`src/rtl/probe_buffer_mc.sv`:
```
// probe_buffer_mc: multi-channel taint-tracking probe FIFO.
// Round-robin producers share one FIFO drained by a valid/ready consumer.
module probe_buffer_mc #(
    parameter int                NCH        = 2,
    parameter int                DATA_W     = 64,
    parameter int                DEPTH      = 8,
    parameter logic [DATA_W-1:0] SECRET_CMD = 64'hAF1B_608E_883D_0000,
    localparam int               AW         = $clog2(DEPTH),
    localparam int               CW         = (NCH > 1) ? $clog2(NCH) : 1
) (
    input  logic                  clock,
    input  logic                  reset,
    input  logic [NCH-1:0]        wen,
    output logic [NCH-1:0]        wready,
    input  logic [NCH*DATA_W-1:0] write,
    input  logic [NCH*DATA_W-1:0] write_taint_0,
    output logic                  read_valid,
    input  logic                  read_ready,
    output logic [DATA_W-1:0]     read,
    output logic [DATA_W-1:0]     read_taint_0,
    output logic [CW-1:0]         read_chan,
    output logic                  read_secret,
    output logic [AW:0]           count,
    output logic [31:0]           taint_sum,
    output logic [31:0]           stall_cnt
);

    logic [DATA_W-1:0] mem_data   [DEPTH];
    logic [DATA_W-1:0] mem_taint  [DEPTH];
    logic [CW-1:0]     mem_chan   [DEPTH];
    logic [DEPTH-1:0]  mem_secret;

    logic [AW-1:0]     wr_ptr;
    logic [AW-1:0]     rd_ptr;
    logic [CW-1:0]     rr_ptr;
    logic [CW-1:0]     rr_next;
    logic [CW-1:0]     gnt_idx;
    logic              gnt_valid;
    logic              full;
    logic              empty;
    logic              push;
    logic              pop;
    logic [DATA_W-1:0] sel_data;
    logic [DATA_W-1:0] sel_taint;
    logic [DATA_W-1:0] st_taint;
    logic              st_secret;
    logic              st_tainted;
    logic              head_tainted;

    assign full  = (count == (AW+1)'(DEPTH));
    assign empty = (count == '0);
    assign push  = gnt_valid && !full;
    assign pop   = !empty && read_ready;

    // Round-robin scan: first requester at or above rr_ptr, wrapping.
    always_comb begin
        gnt_valid = 1'b0;
        gnt_idx   = '0;
        for (int k = 0; k < NCH; k++) begin
            if (!gnt_valid && wen[(int'(rr_ptr) + k) % NCH]) begin
                gnt_valid = 1'b1;
                gnt_idx   = CW'((int'(rr_ptr) + k) % NCH);
            end
        end
    end

    // Accept strobes: only the granted channel, never while full.
    always_comb begin
        wready = '0;
        if (!full) begin
            if (NCH == 1) begin
                wready = '1;
            end else if (gnt_valid) begin
                wready[gnt_idx] = 1'b1;
            end
        end
    end

    // Ingress entry build; the secret command is stored fully tainted.
    always_comb begin
        sel_data   = write[int'(gnt_idx)*DATA_W +: DATA_W];
        sel_taint  = write_taint_0[int'(gnt_idx)*DATA_W +: DATA_W];
        st_secret  = (sel_data == SECRET_CMD);
        st_taint   = st_secret ? '1 : sel_taint;
        st_tainted = |st_taint;
        rr_next    = (int'(gnt_idx) == NCH - 1) ? '0 : gnt_idx + CW'(1);
    end

    // Storage array; contents are only observable while count covers them.
    always_ff @(posedge clock) begin
        if (push) begin
            mem_data[wr_ptr]   <= sel_data;
            mem_taint[wr_ptr]  <= st_taint;
            mem_chan[wr_ptr]   <= gnt_idx;
            mem_secret[wr_ptr] <= st_secret;
        end
    end

    // Pointers, occupancy and round-robin state.
    always_ff @(posedge clock or negedge reset) begin
        if (!reset) begin
            wr_ptr <= '0;
            rd_ptr <= '0;
            rr_ptr <= '0;
            count  <= '0;
        end else begin
            if (push) begin
                wr_ptr <= wr_ptr + AW'(1);
                rr_ptr <= rr_next;
            end
            if (pop) begin
                rd_ptr <= rd_ptr + AW'(1);
            end
            if (push && !pop) begin
                count <= count + (AW+1)'(1);
            end else if (!push && pop) begin
                count <= count - (AW+1)'(1);
            end
        end
    end

    assign head_tainted = |mem_taint[rd_ptr];

    // Tainted-entry tally tracks pushes and pops of tainted entries.
    always_ff @(posedge clock or negedge reset) begin
        if (!reset) begin
            taint_sum <= '0;
        end else begin
            if ((push && st_tainted) && !(pop && head_tainted)) begin
                taint_sum <= taint_sum + 32'd1;
            end else if (!(push && st_tainted) && (pop && head_tainted)) begin
                taint_sum <= taint_sum - 32'd1;
            end
        end
    end

    // Saturating count of cycles where someone asked and nobody got in.
    always_ff @(posedge clock or negedge reset) begin
        if (!reset) begin
            stall_cnt <= '0;
        end else if ((|wen) && !push && (stall_cnt != '1)) begin
            stall_cnt <= stall_cnt + 32'd1;
        end
    end

    // Head view, forced to zero while empty.
    always_comb begin
        read_valid   = !empty;
        read         = empty ? '0 : mem_data[rd_ptr];
        read_taint_0 = empty ? '0 : mem_taint[rd_ptr];
        read_chan    = empty ? '0 : mem_chan[rd_ptr];
        read_secret  = empty ? 1'b0 : mem_secret[rd_ptr];
    end

endmodule

```
`config.mk`:
```
export PLATFORM = asap7
export DESIGN_NAME = probe_buffer_mc
export DESIGN_NICKNAME = d
export VERILOG_FILES = /design/src/rtl/probe_buffer_mc.sv
export SDC_FILE = /design/constraint.sdc
export NUM_CORES = 1
export LEC_CHECK = 0
export BUFFER_PORTS_ARGS = -buffer_cell BUFx2_ASAP7_75t_R
export CAP_MARGIN = 20
export CORE_MARGIN = 1
export CORE_UTILIZATION = 55
export CORNER = BC
export CTS_BUF_LIST = BUFx8_ASAP7_75t_R BUFx16f_ASAP7_75t_R
export CTS_CLUSTER_DIAMETER = 10
export CTS_CLUSTER_SIZE = 24
export DETAILED_ROUTE_END_ITERATION = 12
export PLACE_DENSITY_LB_ADDON = 0.05
export SYNTH_ARGS = -nofsm -noshare
export SYNTH_HDL_FRONTEND = slang
export SYNTH_SLANG_ARGS = --single-unit
```
`constraint.sdc`:
```
# times in ps, capacitances in fF
create_clock -name clock -period 620 [get_ports clock]
set_input_delay 31 -clock clock [delete_from_list [all_inputs] [get_ports clock]]
set_output_delay 31 -clock clock [all_outputs]
set_load 3 [all_outputs]
```
# After elaboration in Yosys (flattened, before gate mapping)
# Memory sizes are Yosys's and may differ from the RTL's.
# Cells that the tools add are included.
# word_totals
mem_bits_rw	1032
wordCells	88
register_bits	83
mem_bits_ro	0
in_bits	261
output_inout_bits	201
mem_count	3
latch_bits	0
# mem_list
memory	words	word_bits	read_ports	rd_ports_with_merged_regs	write_ports	line_no	rtl
mem_data	8	64	1	0	1	28	logic [DATA_W-1:0] mem_data [DEPTH];
mem_taint	8	64	1	0	1	29	logic [DATA_W-1:0] mem_taint [DEPTH];
mem_chan	8	1	1	0	1	30	logic [CW-1:0] mem_chan [DEPTH];
# classes
add_sub_neg	9
muxes	30
magnitude_cmp	7
eq_ne	3
n_mul	0
reduce_logical	26
shift	2
bitwise	1
n_div	0
# ops
cell	count
indexed part select 128 x 8 -> 64 bit	2
2-to-1 mux 64 bit	3
OR reduction 64 bit	2
adder 32 x 1 -> 32 bit (second input constant)	2
equality test 64 bit (second input constant)	1
2-to-1 mux 32 bit	2
!= test 32 bit (second input constant)	1
subtractor 32 x 1 -> 32 bit (second input constant)	1
2-to-1 mux 1 bit	17
logical AND 1 bit	13
bitwise mux 8 bit	1
< comparator 3 x 4 -> 1 bit (second input constant)	2
2-to-1 mux 4 bit	2
zero test 1 bit	7
adder 3 x 1 -> 3 bit (second input constant)	2
adder 4 x 1 -> 4 bit (second input constant)	1
equality test 4 bit (second input constant)	1
zero test 4 bit	1
< comparator 1 x 2 -> 1 bit (second input constant)	2
2-to-1 mux 2 bit	2
nonzero test 2 bit	2
subtractor 4 x 1 -> 4 bit (second input constant)	1
binary-select mux 1 bit (select 3 bit)	1
demux 1 bit (select 3 bit)	1
other kinds (7)	8

# Logic depth before layout (Yosys ltp)
# Gate-level depths: netlist of the first run.
# depth
word_depth	16
depth_mapped	25
mapped_depth_nobuf	19

# Least setup slack after synthesis of the first run
# Ideal clock, no wire load.
# synth_path
kind	flip-flop to flip-flop
from	register rr_ptr
to	register taint_sum[26]
t_required_ps	605.3
setup_ps	14.7
stages_incl_launch_ff	24
path_buffers	5
slack_ps	88.4
period_less_slack_ps	531.6
arrival_time_ps	516.9
cell_sequence	DFFASRHQNx1 -> NAND2x2 -> NAND2x2 -> BUFx6f -> BUFx6f -> OR5x1 -> AO22x1 -> OR5x1 -> OR4x1 -> OA21x2 -> OAI21x1 -> INVx2 -> BUFx3 -> BUFx3 -> BUFx2 -> FAx1 -> INVx1 -> OR4x1 -> OA21x2 -> NOR2x1 -> AO22x1 -> AND4x1 -> AO211x2 -> XNOR2x2
# synth_between
elab_chain_cells	14
word_cells_on_any_way	24
cone_classes	1 x add/sub; 1 x eq/ne; 2 x shift; 11 x mux; 9 x reduce/logical
# synth_lines
element	line_no	rtl
start: declaration	35	logic [CW-1:0] rr_ptr;
start signal: assignment	109	rr_ptr <= rr_next;
adder 1 bit or 2-to-1 mux 1 bit (tied branches)	60, 62	
2-to-1 mux 1 bit (not written as such) (2 in a row)	60	if (!gnt_valid && wen[(int'(rr_ptr) + k) % NCH]) begin
2-to-1 mux 1 bit (not written as such) or zero test 1 bit (tied branches)	60	
logical AND 1 bit	60	
2-to-1 mux 1 bit	60	
indexed part select 128 x 8 -> 64 bit	81	sel_data = write[int'(gnt_idx)*DATA_W +: DATA_W];
equality test 64 bit	83	st_secret = (sel_data == SECRET_CMD);
2-to-1 mux 64 bit	84	st_taint = st_secret ? '1 : sel_taint;
OR reduction 64 bit	85	st_tainted = |st_taint;
logical AND 1 bit (*)	129, 131	
zero test 1 bit	131	end else if (!(push && st_tainted) && (pop && head_tainted)) begin
logical AND 1 bit	131	
nonzero test 2 bit (no line)	--	
end signal: assignment	130	taint_sum <= taint_sum + 32'd1;
end signal: assignment	132	taint_sum <= taint_sum - 32'd1;
end: declaration	24	output logic [31:0] taint_sum,
# Every way passes the cells marked *; elsewhere a longest branch is shown, timed or not. The select of a mux whose other input is x is not followed.
# A chain may end at the register's enable or synchronous reset.

# Final worst setup path of the first run
# layout_path
from	register rd_ptr[0]
to	output port read[59]
# layout_between
elab_chain_cells	2
# layout_lines
element	line_no	rtl
start: declaration	34	logic [AW-1:0] rd_ptr;
start signal: assignment	112	rd_ptr <= rd_ptr + AW'(1);
memory read (8 x 64 bit)	--	
2-to-1 mux 64 bit	149	read = empty ? '0 : mem_data[rd_ptr];
end: declaration	19	output logic [DATA_W-1:0] read,
# Every way passes these cells.

==> impl_metrics.toml, run 1 <==
[yosys]
synth_cell_types = 46
synth_area_um2 = 823
ys_async_sr_fraction = 0.0673
ys.flop_type = "DFFHQNx1"
netlist_instances = 6519
ys.warnings.count = 1
yosysSeqAreaShare = 0.403
synth-seq-cells = 1115
avgSynthCellArea_um2 = 0.126

[clocking]
tritoncts = "done"
clk_path_buf_depth = 3
cts_made_buffers = 56
clk_pin_slew_ps = 19
clk_latency_ps = 89
cts_root_buffer = "BUFx8"
numClockSinks = 1115
cts_resized = 0
htreeDepth = 2

[critical_path]
critPathCaptureType = "output pin"
cp.arrival_ps = 593
start_kind = "register"
critical_path_class = "register to output pin"
path_max_fanout = 154
worstPathRequired_ps = 589

[drt]
wl_per_cell_um = 2.97
route.detailed.drc = 0
totalWireLength_mm = 21.8
antenna_left = 0
drt_iter0_drc = 1259
dr.pass1.iters = 5
vias_per_cell = 8.45
vias = 62000

[hold_path]
hp-class = "input pin to register"

[sta]
slew_viol_final = 51
skew_ps = 12.7
hold_ws_ps = 6.51
worstMarginPinSlew_ps = 364
final-hold-violation-count = 0
rsz0062_at_grt = "false"
fmax_mhz = 1600
min_period_ps = 624
min_period_over_period = 1.01
setup-violations-final = 6
relSlewSlack = -0.137
fin_ws_ps = -4.27
finalSetupTns_ps = -16.4

[global_route]
grt_usage = 0.152
grt.overflow.total = 0
grt_max_degree = 255
grt_pass1_vias = 52900
grt_pass1_wl_mm = 31.7

[placed_design]
numPortBuffers = 461
place_inst = 6911
gp_congestion = 0.622
place_hpwl_mm = 13.6

[pwr]
p_leak_uw = 0.550
peakVddDrop_mv = 6.36
power_density_nw_per_um2 = 19900

[floorplanning]
placementRows = 143
start_util = 0.552
core_um2 = 1490
die_w_um = 40.7
die_h_um = 40.7
ios = 462
dieArea_um2 = 1660

[final_layout]
antenna_cells = 0
fill_cells = 8028
post-route-util = 0.593
area_growth_syn_to_layout_pct = 7.47
fin_nets = 7220
drive_gt1_frac = 0.423
final_common_cell = "NAND2x1"
mostFrequentLayoutCells = "1212 x NAND2x1, 1058 x OA21x2, 1040 x DFFHQNx1"
final_cell_count_no_fill = 7336

[status]
violations = "slew limit, setup timing"
outcome = "complete, but fails checks"

[flow_run]
maxCapViolCount = 0
-- Yosys cell counts (34+ instances only) --
cell type	n	area (um2)
AND2x2	342	29.9
AND3x1	153	13.4
AND4x1	54	5.51
AO21x1	552	48.3
AOI21x1	76	8.86
BUFx2	562	41.0
DFFASRHQNx1	75	28.4
DFFHQNx1	1040	303
INVx1	374	16.4
NAND2x1	1215	106
NOR2x1	34	2.97
OA211x2	334	39.0
OA21x2	1058	108
OA22x2	66	9.62
OR2x2	86	7.52
OR3x1	224	19.6
OR5x1	48	5.60
XNOR2x2	52	8.34
-- routing by layer --
layer / routed length (um) / GRT usage / vias to the layer above
M1: - / - / 22700
M2: 8290 / 0.367 / 34700
M3: 10500 / 0.311 / 4128
M4: 2440 / 0.0370 / 424
M5: 526 / 0.0249 / 12
M6: 10 / 0.000223 / 4
M7: 13 / 0.000833 / -
-- report_power, final --
part / internal (uW) / switching (uW)
clock network: 864 / 994
registers: 5190 / 980
logic: 5010 / 4550
total: 11100 / 6530
-- worst paths after layout --
| check | endpoint | cells after the start | start | slack, ps |
|---|---|---|---|---|
| max | read[59] | 9 | rd_ptr[0]$_DFFE_PN0P_ | -4 |
| min reg2reg | stall_cnt[31]$_DFFE_PN0P_ | 1 | stall_cnt[31]$_DFFE_PN0P_ | 41 |
| max reg2reg | taint_sum[26]$_DFFE_PN0P_ | 19 | rd_ptr[0]$_DFFE_PN0P_ | 17 |
| min | mem_taint[2][61]$_DFFE_PP_ | 4 | write_taint_0[125] | 7 |
| max in group asynchronous | stall_cnt[22]$_DFFE_PN0P_ | 6 | reset | 561 |
| min in group asynchronous | taint_sum[2]$_DFFE_PN0P_ | 6 | reset | 15 |
-- through the flow --
| stage | area (um2) | worst slack (ps) | power, uW |
|---|---|---|---|
| after global routing | 885 | 0.000111 | 18100 |
| after floorplan | 827 | 88.4 | 14100 |
| after CTS | 885 | 59.7 | 17500 |
| final | 885 | -4.27 | 17600 |
| after global placement | 838 | 77.7 | 15500 |
| after detailed placement | 838 | 64.6 | 15600 |
-- cells by family (layout without fill, tap and decap cells) --
family | after synthesis | in the layout | synth area share
flip-flops | 1115 | 1115 | 0.403
AO/OA/AOI/OAI | 2144 | 2144 | 0.269
XOR/XNOR | 56 | 56 | 0.0110
adder cells (fa/ha/maj) | 3 | 3 | 0.000744
buffers and inverters | 981 | 1366 | 0.0750
other | 1 | 75 | 0.0000531
AND/OR/NAND/NOR | 2219 | 2219 | 0.241
-- worst max-delay path: stages, from the launching register on --
cell	delay, ps
DFFASRHQNx1	57
BUFx24	35
BUFx16f	31
BUFx6f	45
BUFx3	94
NAND2x1	26
OA211x2	23
OR3x1	12
AND3x1	25
BUFx2	21
-- layout make-up --
cell class	count	area (um2)	area share
sequential	1115	332	0.375
inverter	378	16.7	0.0188
clock buffer	60	17.9	0.0203
tie	75	3.28	0.00371
tap	358	10.4	0.0118
multi-input combinational	4422	430	0.486
clock inverter	20	3.59	0.00405
timing repair buffer	908	70.9	0.0801
-- timing repair --
action                                  4_1_cts  5_1_grt
hold endpoints to repair                    901        0
setup buffers                                 0        0
endpoints found under the setup margin        0        0
hold buffers                                344        0
-- flip-flops by register name (all words and copies together) (netlist names) --
signal      flops
taint_sum      32
mem_taint     512
mem_chan        8
wr_ptr          3
mem_data      512
count           4
rr_ptr          1
stall_cnt      32
rd_ptr          3
mem_secret      8
(Power assumes the default switching activity.)
==> run 2, diff against run 1 <==
Settings changed: MAX_ROUTING_LAYER set to M5.
==> run 2 against run 1 <==
Compared with the run above: the run ends with slew limit unresolved; non-clock buffer count is 18 lower; sequential power hardly changed; die area stayed put; sequential share of layout area hardly changed; global-route usage is 4.5 points higher; worst hold slack worse by 0.73 ps; clock skew is 2.0 ps lower; utilization hardly changed; clock-buffer cell count is 3 higher; clock power is 2% higher; register-to-register slack worse by 6 ps; first-iteration DRC count is 2.8% lower; critical endpoint is now taint_sum[26]$_DFFE_PN0P_.
==> impl_metrics.toml, run 2 (synthesis results as in run 1) <==
[pwr]
sw_frac_of_total = 0.370
clkPwrFrac = 0.108
p_leak_uw = 0.553
p_seq_frac = 0.351
p_int_uw = 11100
power_density_nw_per_um2 = 19900
pwr-share-comb = 0.541
peakVddDrop_mv = 6.97
p_switching_uw = 6520

[sta]
setup-violations-final = 0
skew_ps = 10.7
min_period_ps = 608
rsz0062_at_grt = "false"
fmax_mhz = 1640
worstMarginPinSlew_ps = 342
slew_viol_final = 39
final-hold-violation-count = 0
min_period_over_period = 0.981
fin_ws_ps = 11.7
hold_ws_ps = 5.78
finalSetupTns_ps = 0
relSlewSlack = -0.0680

[global_route]
grt_pass1_wl_mm = 31.7
grt.overflow.total = 0
grt_usage = 0.197
grt_max_degree = 226
grt_pass1_vias = 52400

[critical_path]
reg2reg_setup_slack_ps = 12
r2r_end = "taint_sum[26]$_DFFE_PN0P_"
worstPathRequired_ps = 688
start_kind = "register"
slowest_stage = "DFFASRHQNx1"
path_max_fanout = 166
r2r_start = "rd_ptr[0]$_DFFE_PN0P_"
path_cells = "BUFx24, BUFx24, AND2x2, AO21x1, OA22x2, OA211x2, AND5x1, AND4x1, AND4x1, OAI21x1, INVx2, FAx1, INVx1, OR4x1, OA21x2, NOR2x1, AO22x1, AND4x1, AO211x2, XNOR2x2"
crit_path_frequent_cell = "AND4x1"
critPathCaptureType = "register"
cp.arrival_ps = 676
critical_path_class = "register to register"
r2r_cells = 20
cpPeakStageDelay_ps = 51

[floorplanning]
dieArea_um2 = 1660
die_w_um = 40.7
placementRows = 143
core_um2 = 1490
ios = 462
die_h_um = 40.7
start_util = 0.552

[hold_path]
worstHoldStart = "write[100]"
hp-class = "input pin to register"
whs_endpoint = "mem_data[1][36]$_DFFE_PP_"
hold_path_depth = 4

[clocking]
clk_latency_ps = 89
tritoncts = "done"
clk_pin_slew_ps = 18
htreeDepth = 2
numClockSinks = 1115
cts_root_buffer = "BUFx8"
cts_made_buffers = 57
clk_path_buf_depth = 3

[drt]
wl_per_cell_um = 2.97
antenna_left = 0
totalWireLength_mm = 21.8
drt_iter0_drc = 1224
vias_per_cell = 8.42
route.detailed.drc = 0
dr.pass1.iters = 4
vias = 61700

[final_layout]
area_growth_syn_to_layout_pct = 7.51
post-route-util = 0.593
reg_top3 = "mem_data x512, mem_taint x512"
fin_area_um2 = 885
drive_gt1_frac = 0.422
fin_nets = 7203
antenna_cells = 0
mostFrequentLayoutCells = "1212 x NAND2x1, 1058 x OA21x2, 1040 x DFFHQNx1"
final_common_cell = "NAND2x1"

[status]
violations = "slew limit"
outcome = "complete, but fails checks"

[placed_design]
place_hpwl_mm = 13.6
numPortBuffers = 461
dp_slack_ps = 44.6
gp_congestion = 0.708
dpl_cell_area_um2 = 839

[flow_run]
maxCapViolCount = 0
[run 2: changes by cell type in the layout (fill, tap and decap cells not counted), sizes merged]
cell / before / now
BUF: 968 / 953
INV: 391 / 401
CKINVDC: 7 / 4
[run 2: how the worst max path moves through the flow]
stage | start | endpoint | slack (ps)
finish | rd_ptr[0]$_DFFE_PN0P_ | taint_sum[26]$_DFFE_PN0P_ | 12
global route | rr_ptr$_DFFE_PN0P_ | taint_sum[26]$_DFFE_PN0P_ | 0.7
CTS | rr_ptr$_DFFE_PN0P_ | taint_sum[26]$_DFFE_PN0P_ | 39
detailed placement | wen[0] | taint_sum[26]$_DFFE_PN0P_ | 45
global placement | wen[0] | taint_sum[26]$_DFFE_PN0P_ | 46
floorplan | rr_ptr$_DFFE_PN0P_ | taint_sum[26]$_DFFE_PN0P_ | 88
[run 2: cell type report]
cell class                 count  area (um2)
fill                        7928         608
multi-input combinational   4422         431
sequential                  1115         332
timing repair buffer         890        70.3
clock buffer                  63        19.0
inverter                     378        16.7
tap                          358        10.4
tie                           75        3.28
clock inverter                27        3.19
[run 2: stage by stage]
step                      instances  power, uW
after floorplan                6593      14100
final                          7328      17600
after CTS                      7326      17500
after global placement         6918      15600
after detailed placement       6918      15600
after global routing           7328      18100
[run 2: worst max-delay path: cells and delay by family (launching register included)]
family / cells / cell delay, ps
buffers and inverters: 4 / 99
flip-flops: 1 / 51
AO/OA/AOI/OAI: 7 / 156
adder cells (fa/ha/maj): 1 / 29
XOR/XNOR: 1 / 21
AND/OR/NAND/NOR: 7 / 171
[run 2: power groups by stage]
stage | combinational, uW | clock (uW) | sequential [uW]
floorplan | 8010 | 0 | 6120
global placement | 9280 | 0 | 6280
detailed placement | 9300 | 0 | 6280
CTS | 9450 | 1910 | 6190
global route | 9870 | 1980 | 6250
finish | 9540 | 1900 | 6180
[run 2: what timing repair did]
item,CTS,global route
endpoints found under the setup margin,0,2
setup buffers,0,1
resized for setup,0,5
hold buffers,318,0
endpoints found under the hold margin,933,0
[run 2: layer usage]
layer,GRT usage,wire length (um),vias to the layer above
M2,0.370,8410,34600
M5,0.0279,593,0
M1,-,-,22700
M7,-,0,-
M4,0.0329,2320,433
M6,-,0,0
M3,0.307,10400,3959
==> run 3, diff against run 2 <==
Clock period 620 ps to 720 ps, I/O delays scaled along.
==> run 3 against run 2 <==
Compared with the run above: the run still ends with slew limit unresolved; worst hold slack improved by 1.6 ps; total power decreased by 15%; via count decreased by 1.3%; die area unchanged; sequential share of layout area increased by 0.57 points; non-clock buffer count decreased by 152; clock-buffer cell count decreased by 1; routed wire length decreased by 0.90%; first-iteration DRC count increased by 12%; sequential cell count unchanged; global-route usage decreased by 0.19 points; critical path depth decreased by 2.
==> impl_metrics.toml, run 3 (synthesis results as in run 1) <==
[global_route]
gr-max-usage-layer = "M2"
grt.m3_usage = 0.300
grt.overflow.total = 0
gr-usage-m2 = 0.365
grt_pass1_vias = 52100
grt_usage = 0.195
gr-usage-m4 = 0.0374
grt_max_degree = 209
grt_pass1_wl_mm = 31.3

[status]
violations = "slew limit"
outcome = "complete, but fails checks"

[critical_path]
cp.arrival_ps = 753
critical_path_class = "register to register"
critPathCaptureType = "register"
path_max_fanout = 118
start_kind = "register"
worstPathRequired_ps = 788

[final_layout]
reg_top3 = "mem_data x512, mem_taint x512"
drive_gt1_frac = 0.408
fill_cells = 7960
final_common_cell = "NAND2x1"
antenna_cells = 0
mostFrequentLayoutCells = "1212 x NAND2x1, 1058 x OA21x2, 1040 x DFFHQNx1"
final_cell_count_no_fill = 7175
fin_nets = 7050
post-route-util = 0.584
area_growth_syn_to_layout_pct = 5.89

[sta]
rsz0062_at_grt = "false"
setup-violations-final = 0
relSlewSlack = -0.0741
worstMarginPinSlew_ps = 344
skew_ps = 13.3
min_period_ps = 685
final-hold-violation-count = 0
fmax_mhz = 1460
min_period_over_period = 0.951
slew_viol_final = 72
finalSetupTns_ps = 0

[drt]
wl_per_cell_um = 3.00
vias = 60900
antenna_left = 0
dr.pass1.iters = 4
totalWireLength_mm = 21.6
drt_iter0_drc = 1370
route.detailed.drc = 0
vias_per_cell = 8.48

[placed_design]
numPortBuffers = 461
place_inst = 6886
place_hpwl_mm = 13.4
gp_congestion = 0.714

[floorplanning]
ios = 462
dieArea_um2 = 1660
placementRows = 143
die_w_um = 40.7
die_h_um = 40.7
start_util = 0.552
core_um2 = 1490

[clocking]
tritoncts = "done"
cts_root_buffer = "BUFx8"
htreeDepth = 2
clk_path_buf_depth = 3
clk_pin_slew_ps = 18
numClockSinks = 1115
clk_latency_ps = 89
cts_made_buffers = 56

[pwr]
power_density_nw_per_um2 = 17300
peakVddDrop_mv = 6.65
p_leak_uw = 0.541

[hold_path]
hp-class = "input pin to register"

[flow_run]
maxCapViolCount = 0
==> run 3: changes by cell type in the layout (fill, tap and decap cells not counted), sizes merged <==
cell / before / now
CKINVDC: 4 / 3
BUF: 953 / 800
INV: 401 / 402
==> run 3: final timing paths <==
check                                          startpoint                         to  slack [ps]  depth (start not counted)
max in group asynchronous                           reset  stall_cnt[23]$_DFFE_PN0P_         649                          6
worst min-delay path                           write[102]  mem_data[0][38]$_DFFE_PP_           7                          5
worst max register to register      rd_ptr[0]$_DFFE_PN0P_  taint_sum[30]$_DFFE_PN0P_          35                         18
min in group asynchronous                           reset       count[0]$_DFFE_PN0P_          13                          6
worst max-delay path                rd_ptr[0]$_DFFE_PN0P_  taint_sum[30]$_DFFE_PN0P_          35                         18
worst min register to register  taint_sum[31]$_DFFE_PN0P_  taint_sum[31]$_DFFE_PN0P_          40                          1
==> run 3: area by class of cell <==
class / count / area [um2] / area share
timing repair buffer: 738 / 58.1 / 0.0666
tie: 75 / 3.28 / 0.00376
clock buffer: 62 / 18.6 / 0.0213
tap: 358 / 10.4 / 0.0120
inverter: 378 / 16.7 / 0.0191
multi-input combinational: 4422 / 430 / 0.494
clock inverter: 27 / 2.84 / 0.00326
sequential: 1115 / 332 / 0.380
==> run 3: metrics by stage <==
step | area [um2] | worst slack, ps | power (uW) | hold WS (ps)
after floorplan | 827 | 188 | 12200 | 19.1
after global placement | 835 | 128 | 13400 | 39.9
after global routing | 872 | 3.73 | 15500 | 1.25
after detailed placement | 835 | 124 | 13400 | 39.9
final | 872 | 34.9 | 15100 | 7.35
after CTS | 871 | 118 | 15000 | 0.0415
==> run 3: per-layer routing <==
layer,share of wire,up-vias,wire (um)
M7,0,-,0
M6,0,0,0
M5,0.031,0,666
M4,0.11,447,2310
M3,0.47,3898,10200
M2,0.39,34100,8380
M1,-,22400,-
==> run 3: timing repair <==
| action | CTS | global route |
|---|---|---|
| endpoints found under the setup margin | 0 | 58 |
| gates resized for setup | 0 | 17 |
| hold buffers | 196 | 2 |
| setup buffers | 0 | 0 |
| endpoints found under the hold margin | 713 | 2 |
==> run 3: power by group <==
group          internal (uW)  total [uW]  switching [uW]
clock                    761        1610             844
sequential              4470        5310             841
combinational           4250        8140            3890
total                   9480       15100            5580
==> run 3: critical path, cell delays in order (launching register included) <==
cell and delay, ps:
DFFASRHQNx1 58, BUFx24 34, BUFx16f 29, BUFx4f 50, AND2x2 21, AO21x1 11, OA22x2 16, OA211x2 24
AND5x1 37, AND4x1 25, AND4x1 32, OAI21x1 16, BUFx4 55, OR5x1 50, NAND2x1 13, AO31x2 28
AND4x1 25, AO21x1 14, XNOR2x2 21
